<file path="config.mk">
export PLATFORM = ihp-sg13g2
export DESIGN_NAME = quantum_scheduler_flat
export DESIGN_NICKNAME = d
export VERILOG_FILES = /design/src/rtl/quantum_scheduler_if.sv /design/src/rtl/quantum_scheduler.sv /design/src/flat_wrapper.sv
export SDC_FILE = /design/constraint.sdc
export NUM_CORES = 1
export LEC_CHECK = 0
export BUFFER_PORTS_ARGS = -buffer_cell sg13g2_buf_2
export CORE_MARGIN = 35
export CORE_UTILIZATION = 38
export CTS_CLUSTER_SIZE = 5
export DETAILED_ROUTE_END_ITERATION = 6
export PLACE_DENSITY = 0.7
export RECOVER_POWER = 25
export SETUP_SLACK_MARGIN = 0.3
export SYNTH_ARGS = -nofsm -noshare
export SYNTH_HDL_FRONTEND = slang
export SYNTH_SLANG_ARGS = --single-unit
</file>
<file path="constraint.sdc">
create_clock -name clock -period 1.3 [get_ports clock]
set_input_delay 0.13 -clock clock [delete_from_list [all_inputs] [get_ports clock]]
set_output_delay 0.13 -clock clock [all_outputs]
set_load 0.01 [all_outputs]
</file>
<file path="src/rtl/quantum_scheduler_if.sv">
// Control-unit <-> quantum scheduler signal bundle.
// master: control-unit side (drives config, exec/halt, stall, PC).
// slave : scheduler side (drives the context-switch request and status).
interface quantum_scheduler_if #(
    parameter int unsigned AW = 10,
    parameter int unsigned DW = 32,
    parameter int unsigned QW = 16
);
    logic [1:0]    flagSetValue;
    logic [DW-1:0] setValue;
    logic          flagExecProc;
    logic          flagHALT;
    logic          interruption;
    logic [AW-1:0] pcCurrent;
    logic          flagCS;
    logic [AW-1:0] addrCS;
    logic [AW-1:0] pcProcess;
    logic [QW-1:0] quantumLeft;
    logic          multiprogEn;
    logic [7:0]    csCount;

    modport master (
        output flagSetValue, setValue, flagExecProc, flagHALT, interruption, pcCurrent,
        input  flagCS, addrCS, pcProcess, quantumLeft, multiprogEn, csCount
    );

    modport slave (
        input  flagSetValue, setValue, flagExecProc, flagHALT, interruption, pcCurrent,
        output flagCS, addrCS, pcProcess, quantumLeft, multiprogEn, csCount
    );
endinterface

</file>
<file path="src/rtl/quantum_scheduler.sv">
// Preemption timer and context-switch sequencer.
// Counts user-program instruction cycles against a programmable quantum and,
// on expiry, spends one SWITCH cycle requesting a context switch while it
// captures the preempted PC; it then idles in WAIT_OS until the OS resumes.
module quantum_scheduler #(
    parameter int unsigned AW = 10,
    parameter int unsigned DW = 32,
    parameter int unsigned QW = 16
) (
    input  logic               clock,
    input  logic               reset,
    quantum_scheduler_if.slave bus
);

    typedef enum logic [1:0] {
        IDLE    = 2'd0,
        RUN     = 2'd1,
        SWITCH  = 2'd2,
        WAIT_OS = 2'd3
    } state_t;

    localparam logic [QW-1:0] QONE = QW'(1);

    state_t        state_q, state_d;
    logic [QW-1:0] quantum_q, quantum_d;
    logic [QW-1:0] qleft_q, qleft_d;
    logic          mp_q, mp_d;
    logic [AW-1:0] addr_q, addr_d;
    logic [AW-1:0] pcp_q, pcp_d;
    logic [7:0]    cs_q, cs_d;
    logic          can_start;

    // Only the low bits of the register operand are meaningful for any write.
    logic unused_setvalue;
    assign unused_setvalue = ^bus.setValue;

    // A slice can only be started when multiprogramming is on and the quantum is nonzero.
    assign can_start = mp_q && (quantum_q != '0);

    // Configuration writes, accepted in every state.
    always_comb begin
        quantum_d = quantum_q;
        mp_d      = mp_q;
        addr_d    = addr_q;
        case (bus.flagSetValue)
            2'd1:    quantum_d = bus.setValue[QW-1:0];
            2'd2:    mp_d      = bus.setValue[0];
            2'd3:    addr_d    = bus.setValue[AW-1:0];
            default: ;
        endcase
    end

    // Next-state and slice-counter logic.
    always_comb begin
        state_d = state_q;
        qleft_d = qleft_q;
        pcp_d   = pcp_q;
        cs_d    = cs_q;
        unique case (state_q)
            IDLE: begin
                qleft_d = '0;
                if (bus.flagExecProc && can_start) begin
                    state_d = RUN;
                    qleft_d = quantum_q;
                end
            end
            RUN: begin
                if (bus.flagHALT) begin
                    state_d = IDLE;
                    qleft_d = '0;
                end else if (bus.flagExecProc) begin
                    qleft_d = quantum_q;
                end else if (!bus.interruption) begin
                    // A slice reloaded with a zero quantum expires at once instead of wrapping.
                    if (qleft_q <= QONE) begin
                        state_d = SWITCH;
                        qleft_d = '0;
                    end else begin
                        qleft_d = qleft_q - QONE;
                    end
                end
            end
            SWITCH: begin
                // PC is held by the control unit here, so it is the next unexecuted instruction.
                pcp_d   = bus.pcCurrent;
                cs_d    = cs_q + 8'd1;
                qleft_d = '0;
                state_d = WAIT_OS;
            end
            WAIT_OS: begin
                qleft_d = '0;
                if (bus.flagHALT) begin
                    state_d = IDLE;
                end else if (bus.flagExecProc) begin
                    if (can_start) begin
                        state_d = RUN;
                        qleft_d = quantum_q;
                    end else begin
                        state_d = IDLE;
                    end
                end
            end
            default: begin
                state_d = IDLE;
                qleft_d = '0;
            end
        endcase
    end

    // State and datapath registers with asynchronous active-low reset.
    always_ff @(posedge clock or negedge reset) begin
        if (!reset) begin
            state_q   <= IDLE;
            quantum_q <= '0;
            qleft_q   <= '0;
            mp_q      <= 1'b0;
            addr_q    <= '0;
            pcp_q     <= '0;
            cs_q      <= '0;
        end else begin
            state_q   <= state_d;
            quantum_q <= quantum_d;
            qleft_q   <= qleft_d;
            mp_q      <= mp_d;
            addr_q    <= addr_d;
            pcp_q     <= pcp_d;
            cs_q      <= cs_d;
        end
    end

    assign bus.flagCS      = (state_q == SWITCH);
    assign bus.addrCS      = addr_q;
    assign bus.pcProcess   = pcp_q;
    assign bus.quantumLeft = qleft_q;
    assign bus.multiprogEn = mp_q;
    assign bus.csCount     = cs_q;

endmodule
</file>
<file path="src/flat_wrapper.sv">
// flat-port wrapper written by rule: the top's interface ports become plain ports
module quantum_scheduler_flat 
#(
    parameter int unsigned AW = 10,
    parameter int unsigned DW = 32,
    parameter int unsigned QW = 16
)
  (clock, reset, bus_flagSetValue, bus_setValue, bus_flagExecProc, bus_flagHALT, bus_interruption, bus_pcCurrent, bus_flagCS, bus_addrCS, bus_pcProcess, bus_quantumLeft, bus_multiprogEn, bus_csCount);
  quantum_scheduler_if #(.AW(AW), .DW(DW), .QW(QW)) bus_i ();
  input  logic clock;
  input  logic reset;
  input wire logic [$bits(bus_i.flagSetValue)-1:0] bus_flagSetValue;
  input wire logic [$bits(bus_i.setValue)-1:0] bus_setValue;
  input wire logic [$bits(bus_i.flagExecProc)-1:0] bus_flagExecProc;
  input wire logic [$bits(bus_i.flagHALT)-1:0] bus_flagHALT;
  input wire logic [$bits(bus_i.interruption)-1:0] bus_interruption;
  input wire logic [$bits(bus_i.pcCurrent)-1:0] bus_pcCurrent;
  output wire logic [$bits(bus_i.flagCS)-1:0] bus_flagCS;
  output wire logic [$bits(bus_i.addrCS)-1:0] bus_addrCS;
  output wire logic [$bits(bus_i.pcProcess)-1:0] bus_pcProcess;
  output wire logic [$bits(bus_i.quantumLeft)-1:0] bus_quantumLeft;
  output wire logic [$bits(bus_i.multiprogEn)-1:0] bus_multiprogEn;
  output wire logic [$bits(bus_i.csCount)-1:0] bus_csCount;
  assign bus_i.flagSetValue = bus_flagSetValue;
  assign bus_i.setValue = bus_setValue;
  assign bus_i.flagExecProc = bus_flagExecProc;
  assign bus_i.flagHALT = bus_flagHALT;
  assign bus_i.interruption = bus_interruption;
  assign bus_i.pcCurrent = bus_pcCurrent;
  assign bus_flagCS = bus_i.flagCS;
  assign bus_addrCS = bus_i.addrCS;
  assign bus_pcProcess = bus_i.pcProcess;
  assign bus_quantumLeft = bus_i.quantumLeft;
  assign bus_multiprogEn = bus_i.multiprogEn;
  assign bus_csCount = bus_i.csCount;
  quantum_scheduler #(.AW(AW), .DW(DW), .QW(QW)) u_core (.clock(clock), .reset(reset), .bus(bus_i));
endmodule
</file>
-- Word level (Yosys, flattened, before mapping)
Cells that the tools add are included.
- add/sub/neg operators: 2
- multipliers: 0
- div/mod/pow operators: 0
- order comparisons: 1
- eq/ne operators: 12
- shift-type cells: 0
- multiplexer cells: 18
- bitwise operators: 0
- reduce and logical (&&, ||, !) cells: 5
- operators with widths (kind ; number):
    16-bit two-way mux ; 8
    16-bit one-hot mux with 4 select lines ; 1
    16-bit by 1-bit less-or-equal comparator with 1-bit output (second input constant) ; 1
    16-bit nonzero test ; 1
    16-bit by 1-bit subtractor with 16-bit output (second input constant) ; 1
    2-bit two-way mux ; 7
    3-bit != test (second input constant) ; 3
    8-bit by 1-bit adder with 8-bit output (second input constant) ; 1
    2-bit equality test (second input constant) ; 4
    2-bit one-hot mux with 4 select lines ; 1
    5-bit AND reduction ; 1
    2-bit by 1-bit equality test with 1-bit output (second input constant) ; 2
    4-bit != test (second input constant) ; 1
    3-bit by 2-bit != test with 1-bit output (second input constant) ; 1
    1-bit logical AND ; 2
    2-bit logical NOT ; 1
    2-bit by 1-bit != test with 1-bit output (second input constant) ; 1
    1-bit two-way mux ; 1
- register bits after elaboration: 63
- latch bits: 0
- RAM bits: 0
- memory bits (read-only): 0
- output and inout port bits: 46
- logic and storage cells: 45
- memories kept: 0

-- Logic depth before layout (Yosys ltp)
Gate-level depths: netlist (run 1).
- word-level depth: 6
- gate-level depth with buffers: 7
- gate-level depth less buffers: 5

-- Least setup slack after synthesis (run 1)
Ideal clock, no wire load.
- path type: flip-flop to flip-flop
- start point: reg u_core.qleft_q[2], in the netlist u_core.bus.quantumLeft[2]
- end point: reg u_core.qleft_q[14], in the netlist u_core.bus.quantumLeft[14]
- library setup time: 0.117 ns
- arrival: 1.072 ns
- setup slack: 0.111 ns
- cell stages (with the launch flop): 6
- period minus slack after synthesis: 1.189 ns
- cells stage by stage: dfrbpq_1 nor4_2 nand4_1 or4_1 a21oi_1 a21o_1
- cells in the longest elaborated chain, start to end: 6
- ends and longest elaborated chain (what ; RTL line ; source):
    from (decl) ; quantum_scheduler.sv:26 ; logic [QW-1:0] qleft_q, qleft_d;
    from (signal assigned) ; quantum_scheduler.sv:123 ; qleft_q <= qleft_d;
    16-bit by 1-bit subtractor with 16-bit output or 16-bit by 1-bit less-or-equal comparator with 1-bit output (tied branches) ; quantum_scheduler.sv:79, quantum_scheduler.sv:75 ;
    16-bit two-way mux (*) ; quantum_scheduler.sv:75 ; if (qleft_q <= QONE) begin
    16-bit two-way mux (*) ; quantum_scheduler.sv:73 ; end else if (!bus.interruption) begin
    16-bit two-way mux (*) ; quantum_scheduler.sv:71 ; end else if (bus.flagExecProc) begin
    16-bit two-way mux (*) ; quantum_scheduler.sv:68 ; if (bus.flagHALT) begin
    16-bit one-hot mux with 4 select lines (*) ; quantum_scheduler.sv:59 ; unique case (state_q)
Every way passes the cells marked *; elsewhere a longest branch is shown, timed or not. The select of a mux whose other input is x is not followed.
A chain may end at the register's enable or synchronous reset.

-- Final worst setup path (run 1)
- start point: reg u_core.qleft_q[1], in the netlist u_core.bus.quantumLeft[1]
- end point: reg u_core.qleft_q[7], in the netlist u_core.bus.quantumLeft[7]
Same word-level chain as after synthesis.

==> results of run 1 <==
-- state kept, by name, indices dropped and copies added (netlist names) --
register,cells
u_core.bus.pcProcess,10
u_core.state_q,2
u_core.bus.multiprogEn,1
u_core.bus.csCount,8
u_core.quantum_q,16
u_core.bus.addrCS,10
u_core.bus.quantumLeft,16
-- power groups by stage --
stage               clock (mW)  combinational (mW)  sequential, mW
detailed placement           0                1.75            3.60
global route              1.70                2.46            3.62
floorplan                    0               0.969            3.65
CTS                       1.62                2.13            3.57
global placement             0                1.71            3.59
finish                    1.59                2.28            3.58
-- critical path: cells and delay by family, from the launching register on --
kind | cells | cell delay, ns
compound gates | 2 | 0.44
simple gates | 2 | 0.34
flops | 1 | 0.20
buf+inv | 1 | 0.16
-- cells in the final DEF, fill, tap and decap left out, drive strengths merged --
cell         synthesis  layout
buf                 12     194
dfrbpq              63      63
mux2                37      37
dlygate4sd3          0      26
a21o                18      18
nand2               13      13
nor4                12      12
nand3               11      11
o21ai               11      11
a21oi               11      11
nand4               10      10
inv                  7       8
nor3                 8       8
nor2                 7       7
xnor2                6       6
nor2b                5       5
and2                 4       4
a221oi               4       4
nand2b               4       4
or4                  4       4
a22oi                3       3
nand3b               2       2
or2                  2       2
xor2                 2       2
and3                 1       1
and4                 1       1
or3                  1       1
-- stage by stage --
step	hold WS [ns]	utilization	std cells
3_5_place_dp	0.275	0.472	363
2_1_floorplan	0.227	-	259
4_1_cts	0.000262	0.566	449
5_1_grt	0.0252	0.582	468
3_3_place_gp	0.270	0.472	363
6_report	0.0471	0.582	468
-- cell families after synthesis --
group,Yosys count,synth area share
simple gates,85,0.157
flops,63,0.569
buf+inv,19,0.0334
xor+xnor,8,0.0214
compound gates,47,0.0956
mux,37,0.124
-- area by class of cell --
| class | instances | area [µm²] | area share |
|---|---|---|---|
| flip-flops and latches | 63 | 3110 | 0.397 |
| inverters | 7 | 38.1 | 0.00485 |
| clock buffers | 31 | 494 | 0.0629 |
| multi-input cells | 177 | 2300 | 0.293 |
| clock inverters | 1 | 5.44 | 0.000693 |
| repair buffers | 189 | 1900 | 0.242 |
-- layer usage --
| metal | global-route usage | vias to the layer above | wire, µm |
|---|---|---|---|
| Metal1 | - | 1411 | - |
| Metal2 | 0.123 | 1221 | 7430 |
| Metal3 | 0.0716 | 52 | 5500 |
| Metal4 | 0 | 0 | 216 |
| Metal5 | 0 | - | 0 |
-- worst max-delay path by stage --
stage / start / end / slack [ns] / cells past startpoint
after global placement: u_core.bus.quantumLeft[11] / u_core.bus.quantumLeft[7] / 0.07 / 6
after detailed placement: u_core.bus.quantumLeft[12] / u_core.bus.quantumLeft[7] / -0.002 / 6
final: u_core.bus.quantumLeft[1] / u_core.bus.quantumLeft[7] / 0.04 / 5
after CTS: u_core.bus.quantumLeft[10] / u_core.bus.quantumLeft[7] / 0.13 / 6
after floorplan: u_core.bus.quantumLeft[3] / u_core.bus.quantumLeft[14] / 0.14 / 5
after global routing: u_core.bus.quantumLeft[11] / u_core.bus.quantumLeft[7] / -0.02 / 6
-- timing repair --
item                                    4_1_cts  5_1_grt
setup buffers                                31       16
endpoints found under the hold margin        26        6
hold buffers                                 23        3
pin swaps                                    19        9
gates resized for setup                      33       11
endpoints found under the setup margin       30       26
==> flow_summary.toml, run 1 <==
[status]
status = "finished, violations left"
failed_checks = "max-fanout violations"

[clock_tree]
cts_made_buffers = 17
clkLatencyLatePin_ns = 0.32
cts_tree = "done"
clk_pin_slew_ns = 0.03
cts-root-buf = "buf_4"
numClockSinks = 63
htreeDepth = 4
clockBufferDepth = 2

[pwr]
p_total_mw = 7.44
netSwitchingFraction = 0.251
p_leak_nw = 417
p_clk_frac = 0.213
power.density_nw_per_um2 = 948
p_switching_mw = 1.87
p_int_mw = 5.57
p_comb_frac = 0.306
seq_power_share = 0.481
max-vdd-ir-drop_mv = 9.28

[critical_path]
timing.rr.start = "u_core.bus.quantumLeft[1]"
reg2reg_depth = 5
required_ns = 1.50
crit_arrival_ns = 1.46
regToRegSetupSlack_ns = 0.04
crit_fanout = 7
worstSetupStartpointType = "register"
path_cells = "nor4_2 > buf_2 > nand4_1 > a221oi_1 > a21o_1"
worstSetupPathType = "register to register"
cpPeakStageDelay_ns = 0.30
crit_path_top_delay_cell = "a221oi_1"
crit_path_end_kind = "register"
reg2reg_to = "u_core.bus.quantumLeft[7]"

[sta]
setup_violations = 0
tns_ns = 0
hold_violations = 0
fmax_mhz = 793
slew_headroom = 0.888
maxSlewViolCount = 0
drv_fanout = 1
fin_worst_skew_ns = 0.00445
worst_pin_slew_ns = 0.281
finalCritPeriodShare = 0.970
layout_min_cycle_time_ns = 1.26
rsz0062_at_grt = "true"
setup_ws_ns = 0.0396

[die]
initial_core_util = 0.402
fp.dieW_um = 189
fp.dieArea_um2 = 35900
std_cell_rows = 30
die_y_um = 189
pin_count = 95
nWellTaps = 0
core_area_um2 = 13500

[logic_synthesis]
syn-cell-area_um2 = 5430
ys_top_cells_by_area = "dfrbpq_1 57%, mux2_1 12%, a21o_1 4.2%"
yosys-top-cells-count = "63 x dfrbpq_1, 37 x mux2_1, 18 x a21o_1, 13 x nand2_1"
postSynthAreaPerCell_um2 = 20.9
ys.flop_type = "dfrbpq_1"
synth_top_area_cell = "dfrbpq_1"
syn_nets = 308
synth_cell_types = 32
synth_top_area_frac = 0.569
synth-seq-cells = 63
synth_warnings = 1
synth.most_common_cell = "dfrbpq_1"
syn_inst = 259
synth_seq_area_share = 0.569

[detailed_routing]
drt_iter0_drc = 113
first_pass_iters = 4
wl_per_cell_um = 28.1
drcViolationCount = 0
wl_um = 13100
routed_via_density = 5.74
ant_nets = 0
vias = 2684

[final_layout]
num-fill-cells = 697
syn_to_final_growth_pct = 44.7
fin_area_um2 = 7850
nets = 504
final_layout_size_suffix_gt1_frac = 0.329
num_antenna_cells = 0

[place]
placedInstanceArea_um2 = 6370
hpwl_um = 9690
port_buffers = 78
pre_cts_ws_ns = -0.00220
gp_congestion = 0.512

[global_routing]
gr-total-overflow = 0
grt_pass1_vias = 2747
grt_start_max_net_pins = 17
antenna_found_initial = 0
grt_pass1_wl_um = 19000
grt_use_total = 0.0474

[worst_hold_path]
hold_start = "bus_flagHALT"
whs_path_depth = 4
hold_class = "primary input to register"
whs_endpoint = "u_core.state_q[1]"

[run]
cap_violations = 0
No activity file was read; power rests on OpenSTA's default activity.
==> inputs of run 2 (changes only) <==
==> constraint.sdc (replaced) <==
create_clock -name clock -period 1.6 [get_ports clock]
set_input_delay 0.16 -clock clock [delete_from_list [all_inputs] [get_ports clock]]
set_output_delay 0.16 -clock clock [all_outputs]
set_load 0.01 [all_outputs]
==> run 2 against run 1 <==
Effect of this change: the run still ends with max-fanout violations unresolved; hold slack got worse by 0.022 ns; non-clock buffer count decreased by 73; utilization decreased by 8.5 points; sequential cell count unchanged; cell area decreased by 15%; cell count decreased by 19%; critical path depth increased by 1; critical path type unchanged; largest power group unchanged.
==> flow_summary.toml, run 2 (synthesized netlist as in run 1, its figures left out) <==
[status]
status = "finished, violations left"
failed_checks = "max-fanout violations"

[final_layout]
final_layout_size_suffix_gt1_frac = 0.291
nets = 431
final_util = 0.497
layout_commonest_cell = "buf_2"
num_antenna_cells = 0
fin_area_um2 = 6700
syn_to_final_growth_pct = 23.6
num-fill-cells = 770
most-common-layout-cells = "83 x buf_2, 62 x dfrbpq_1, 37 x mux2_1"

[sta]
maxSlewViolCount = 0
setup_violations = 0
setup_ws_ns = 0.366
fin_worst_skew_ns = 0.00192
worst_pin_slew_ns = 0.235
drv_fanout = 1
fmax_mhz = 811
slew_headroom = 0.906
rsz0062_at_grt = "false"
finalCritPeriodShare = 0.771
hold_violations = 0
tns_ns = 0
layout_min_cycle_time_ns = 1.23

[worst_hold_path]
whs_path_depth = 2
whs_endpoint = "u_core.bus.pcProcess[7]"
hold_class = "primary input to register"
hold_start = "bus_pcCurrent[7]"

[die]
die_y_um = 189
initial_core_util = 0.402
pin_count = 95
nWellTaps = 0
std_cell_rows = 30
fp.dieW_um = 189
fp.dieArea_um2 = 35900
core_area_um2 = 13500

[global_routing]
gr-total-overflow = 0
grt_use_total = 0.0432
grt_pass1_wl_um = 17300
grt_pass1_vias = 2460
antenna_found_initial = 0
grt_start_max_net_pins = 17

[pwr]
max-vdd-ir-drop_mv = 5.79
p_clk_frac = 0.210
p_comb_frac = 0.254
p_leak_nw = 467
p_total_mw = 5.46
p_int_mw = 4.14
p_switching_mw = 1.33
seq_power_share = 0.536
power.density_nw_per_um2 = 815
netSwitchingFraction = 0.243

[critical_path]
crit_fanout = 8
crit_arrival_ns = 1.44
worstSetupPathType = "register to register"
reg2reg_depth = 6
regToRegSetupSlack_ns = 0.37
worstSetupStartpointType = "register"
required_ns = 1.81
timing.rr.start = "u_core.bus.quantumLeft[9]"
reg2reg_to = "u_core.bus.quantumLeft[12]"
crit_path_end_kind = "register"

[clock_tree]
cts-root-buf = "buf_4"
numClockSinks = 63
holdBufCountCts = 0
htreeDepth = 4
clockBufferDepth = 2
cts_tree = "done"
cts_made_buffers = 17
clkLatencyLatePin_ns = 0.32
clk_pin_slew_ns = 0.03

[place]
hpwl_um = 9720
pre_cts_ws_ns = 0.214
placedInstanceArea_um2 = 6200
gp_congestion = 0.526
port_buffers = 78

[detailed_routing]
routed_via_density = 6.11
ant_nets = 0
wl_per_cell_um = 30.7
wl_um = 11700
vias = 2328
drt_iter0_drc = 69
drcViolationCount = 0
first_pass_iters = 4

[run]
cap_violations = 0
==> run 2: final cells by class <==
type                    instances  area, µm²  area share
multi-input cells             177       2190       0.326
clock buffers                  17        392      0.0585
clock inverters                 1       5.44    0.000812
flip-flops and latches         63       3090       0.461
inverters                       7       38.1     0.00568
repair buffers                116        992       0.148
==> run 2: worst max path at each step <==
stage | startpoint | end | slack (ns) | depth (start not counted)
6_report | u_core.bus.quantumLeft[9] | u_core.bus.quantumLeft[12] | 0.37 | 6
3_5_place_dp | u_core.quantum_q[3] | u_core.bus.quantumLeft[2] | 0.21 | 6
2_1_floorplan | u_core.bus.quantumLeft[2] | u_core.bus.quantumLeft[14] | 0.41 | 5
4_1_cts | u_core.bus.quantumLeft[10] | u_core.bus.quantumLeft[12] | 0.30 | 6
3_3_place_gp | u_core.quantum_q[2] | u_core.bus.quantumLeft[3] | 0.21 | 6
5_1_grt | u_core.state_q[1] | u_core.bus.csCount[7] | 0.30 | 5
==> run 2: what timing repair did <==
action / 4_1_cts / 5_1_grt
endpoints found under the setup margin: 9 / 19
pin swaps: 1 / 5
gates resized for setup: 2 / 5
setup buffers: 1 / 9
==> run 2: critical path, cell delays in order (launching register included) <==
cell      delay, ns
dfrbpq_1       0.20
nor4_2         0.22
and4_2         0.24
buf_2          0.13
a221oi_1       0.10
or2_1          0.13
a21o_1         0.11
==> run 2: per-layer routing <==
layer | share of wire | GRT usage | wire [µm] | vias to the layer above
Metal1 | - | - | - | 1252
Metal2 | 0.53 | 0.104 | 6210 | 1037
Metal3 | 0.46 | 0.0719 | 5370 | 39
Metal4 | 0.0099 | 0 | 116 | 0
Metal5 | 0 | 0 | 0 | -
==> run 2: power by group through the flow <==
| stage | Sequential [mW] | Combinational [mW] | Clock (mW) |
|---|---|---|---|
| after floorplan | 2.95 | 0.749 | 0 |
| after global placement | 2.93 | 1.29 | 0 |
| after detailed placement | 2.94 | 1.31 | 0 |
| after CTS | 2.93 | 1.33 | 1.17 |
| after global routing | 2.97 | 1.53 | 1.23 |
| final | 2.93 | 1.39 | 1.15 |
==> run 2: stage by stage <==
stage,cells,hold WS (ns)
after floorplan,259,0.257
after global placement,353,0.270
after detailed placement,353,0.274
after CTS,372,0.0119
after global routing,381,0.000160
final,381,0.0254
==> inputs of run 3 (changes only) <==
==> constraint.sdc (replaced) <==
create_clock -name clock -period 1.23 [get_ports clock]
set_input_delay 0.123 -clock clock [delete_from_list [all_inputs] [get_ports clock]]
set_output_delay 0.123 -clock clock [all_outputs]
set_load 0.01 [all_outputs]
==> run 3 against run 2 <==
Effect of this change: the run still ends with max-fanout violations unresolved; total power up 42%; sequential power is 29% higher; sequential cell count is the same; register-to-register slack worse by 0.34 ns; global-route usage is 0.34 points higher; combinational power up 68%; clock-buffer cell count grew 14; sequential share of layout area down 6.2 points; routed wire length up 12%; critical path type unchanged.
==> flow_summary.toml, run 3 (synthesized netlist as in run 1, its figures left out) <==
[status]
status = "finished, violations left"
failed_checks = "max-fanout violations"

[place]
placedInstanceArea_um2 = 6520
hpwl_um = 10000
gp_congestion = 0.514
port_buffers = 78
dp.cells = 381

[worst_hold_path]
hold_class = "primary input to register"

[critical_path]
crit_path_end_kind = "register"
path_buf_inv = 2
worstSetupStartpointType = "register"
crit_arrival_ns = 1.41
crit_path_top_delay_cell = "dfrbpq_1"
cp_common_cell = "a21o_1"
required_ns = 1.44
crit_fanout = 4
worstSetupPathType = "register to register"
path_cells = "nor4_2 > nand4_1 > buf_1 > buf_1 > a21o_1 > a21o_1 > a21o_1"
crit_family = "simple AND/OR/NAND/NOR gates"
cpPeakStageDelay_ns = 0.22

[sta]
finalCritPeriodShare = 0.975
rsz0062_at_grt = "true"
slew_headroom = 0.913
setup_violations = 0
fin_worst_skew_ns = 0.00424
whs_ns = 0.0531
layout_min_cycle_time_ns = 1.20
maxSlewViolCount = 0
drv_fanout = 1
fmax_mhz = 834
hold_violations = 0
worst_pin_slew_ns = 0.218

[final_layout]
final_layout_size_suffix_gt1_frac = 0.315
layout_commonest_cell = "buf_2"
fin_area_um2 = 7790
nets = 502
stdcell_count = 466
most-common-layout-cells = "88 x buf_2, 78 x buf_1, 50 x dfrbpq_1"
num_antenna_cells = 0
syn_to_final_growth_pct = 43.7

[pwr]
max-vdd-ir-drop_mv = 12.7
power.density_nw_per_um2 = 998
p_leak_nw = 424

[die]
core_area_um2 = 13500
fp.dieArea_um2 = 35900
nWellTaps = 0
fp.dieW_um = 189
pin_count = 95
initial_core_util = 0.402
die_y_um = 189
std_cell_rows = 30

[detailed_routing]
wl_um = 13200
ant_nets = 0
drcViolationCount = 0
vias = 2673
first_pass_iters = 4
drt_iter0_drc = 116
wl_per_cell_um = 28.2
routed_via_density = 5.74

[global_routing]
gr-total-overflow = 0
grt_pass1_vias = 2729
grt_use_total = 0.0466
grt_start_max_net_pins = 17
busiest_layer = "Metal2"
grtUsagemetal4 = 0.000120
use_metal3 = 0.0723
antenna_found_initial = 0
use_metal2 = 0.119
grt_pass1_wl_um = 18700

[clock_tree]
cts_made_buffers = 17
numClockSinks = 63
cts_tree = "done"
clk_pin_slew_ns = 0.03
clockBufferDepth = 2
cts-root-buf = "buf_4"
htreeDepth = 4
clkLatencyLatePin_ns = 0.32

[run]
cap_violations = 0
[run 3: final cells by class]
type                            instances  area [µm²]
Sequential cell                        63        3110
Fill cell                             674        5700
Clock buffer                           31         494
Clock inverter                          1        5.44
Multi-Input combinational cell        177        2260
Inverter                                7        38.1
Timing Repair Buffer                  187        1890
[run 3: final timing paths]
check / to / slack (ns) / startpoint / cells past startpoint
worst max-delay path: u_core.bus.quantumLeft[13] / 0.03 / u_core.bus.quantumLeft[6] / 7
worst min-delay path: u_core.state_q[1] / 0.05 / bus_flagHALT / 4
worst max register to register: u_core.bus.quantumLeft[13] / 0.03 / u_core.bus.quantumLeft[6] / 7
worst min register to register: u_core.bus.csCount[7] / 0.28 / u_core.bus.csCount[7] / 1
max in group asynchronous: u_core.bus.csCount[4] / 0.60 / reset / 3
min in group asynchronous: u_core.quantum_q[0] / 0.11 / reset / 1
[run 3: tightest hold or removal path, stage by stage]
cell	delay, ns
buf_2	0.07
inv_1	0.05
nand2_1	0.04
a22oi_1	0.06
[run 3: routing by layer]
layer,part of all wire,up-vias,routed length [µm]
Metal5,0,-,0
Metal4,0.027,0,361
Metal3,0.42,73,5470
Metal2,0.56,1195,7330
Metal1,-,1405,-
[run 3: per-stage QoR]
step / TNS, ns / total power, mW / setup WS [ns] / utilization
2_1_floorplan: 0 / 4.89 / 0.0708 / -
3_3_place_gp: 0 / 5.71 / 0.00570 / 0.483
3_5_place_dp: 0 / 5.75 / 0.00315 / 0.483
4_1_cts: 0 / 7.58 / 0.0291 / 0.563
5_1_grt: -0.288 / 8.14 / -0.0574 / 0.577
6_report: 0 / 7.78 / 0.0307 / 0.577
[run 3: power breakdown]
group,switching (mW),total (mW),internal (mW)
combinational,1.09,2.34,1.24
clock,0.566,1.67,1.11
sequential,0.267,3.77,3.51
total,1.93,7.78,5.85
[run 3: what timing repair did]
action / CTS / global route
endpoints found under the hold margin: 31 / 1
setup buffers: 16 / 11
pin swaps: 10 / 12
hold buffers: 25 / 1
gates resized for setup: 8 / 24
setup endpoints to repair: 31 / 34
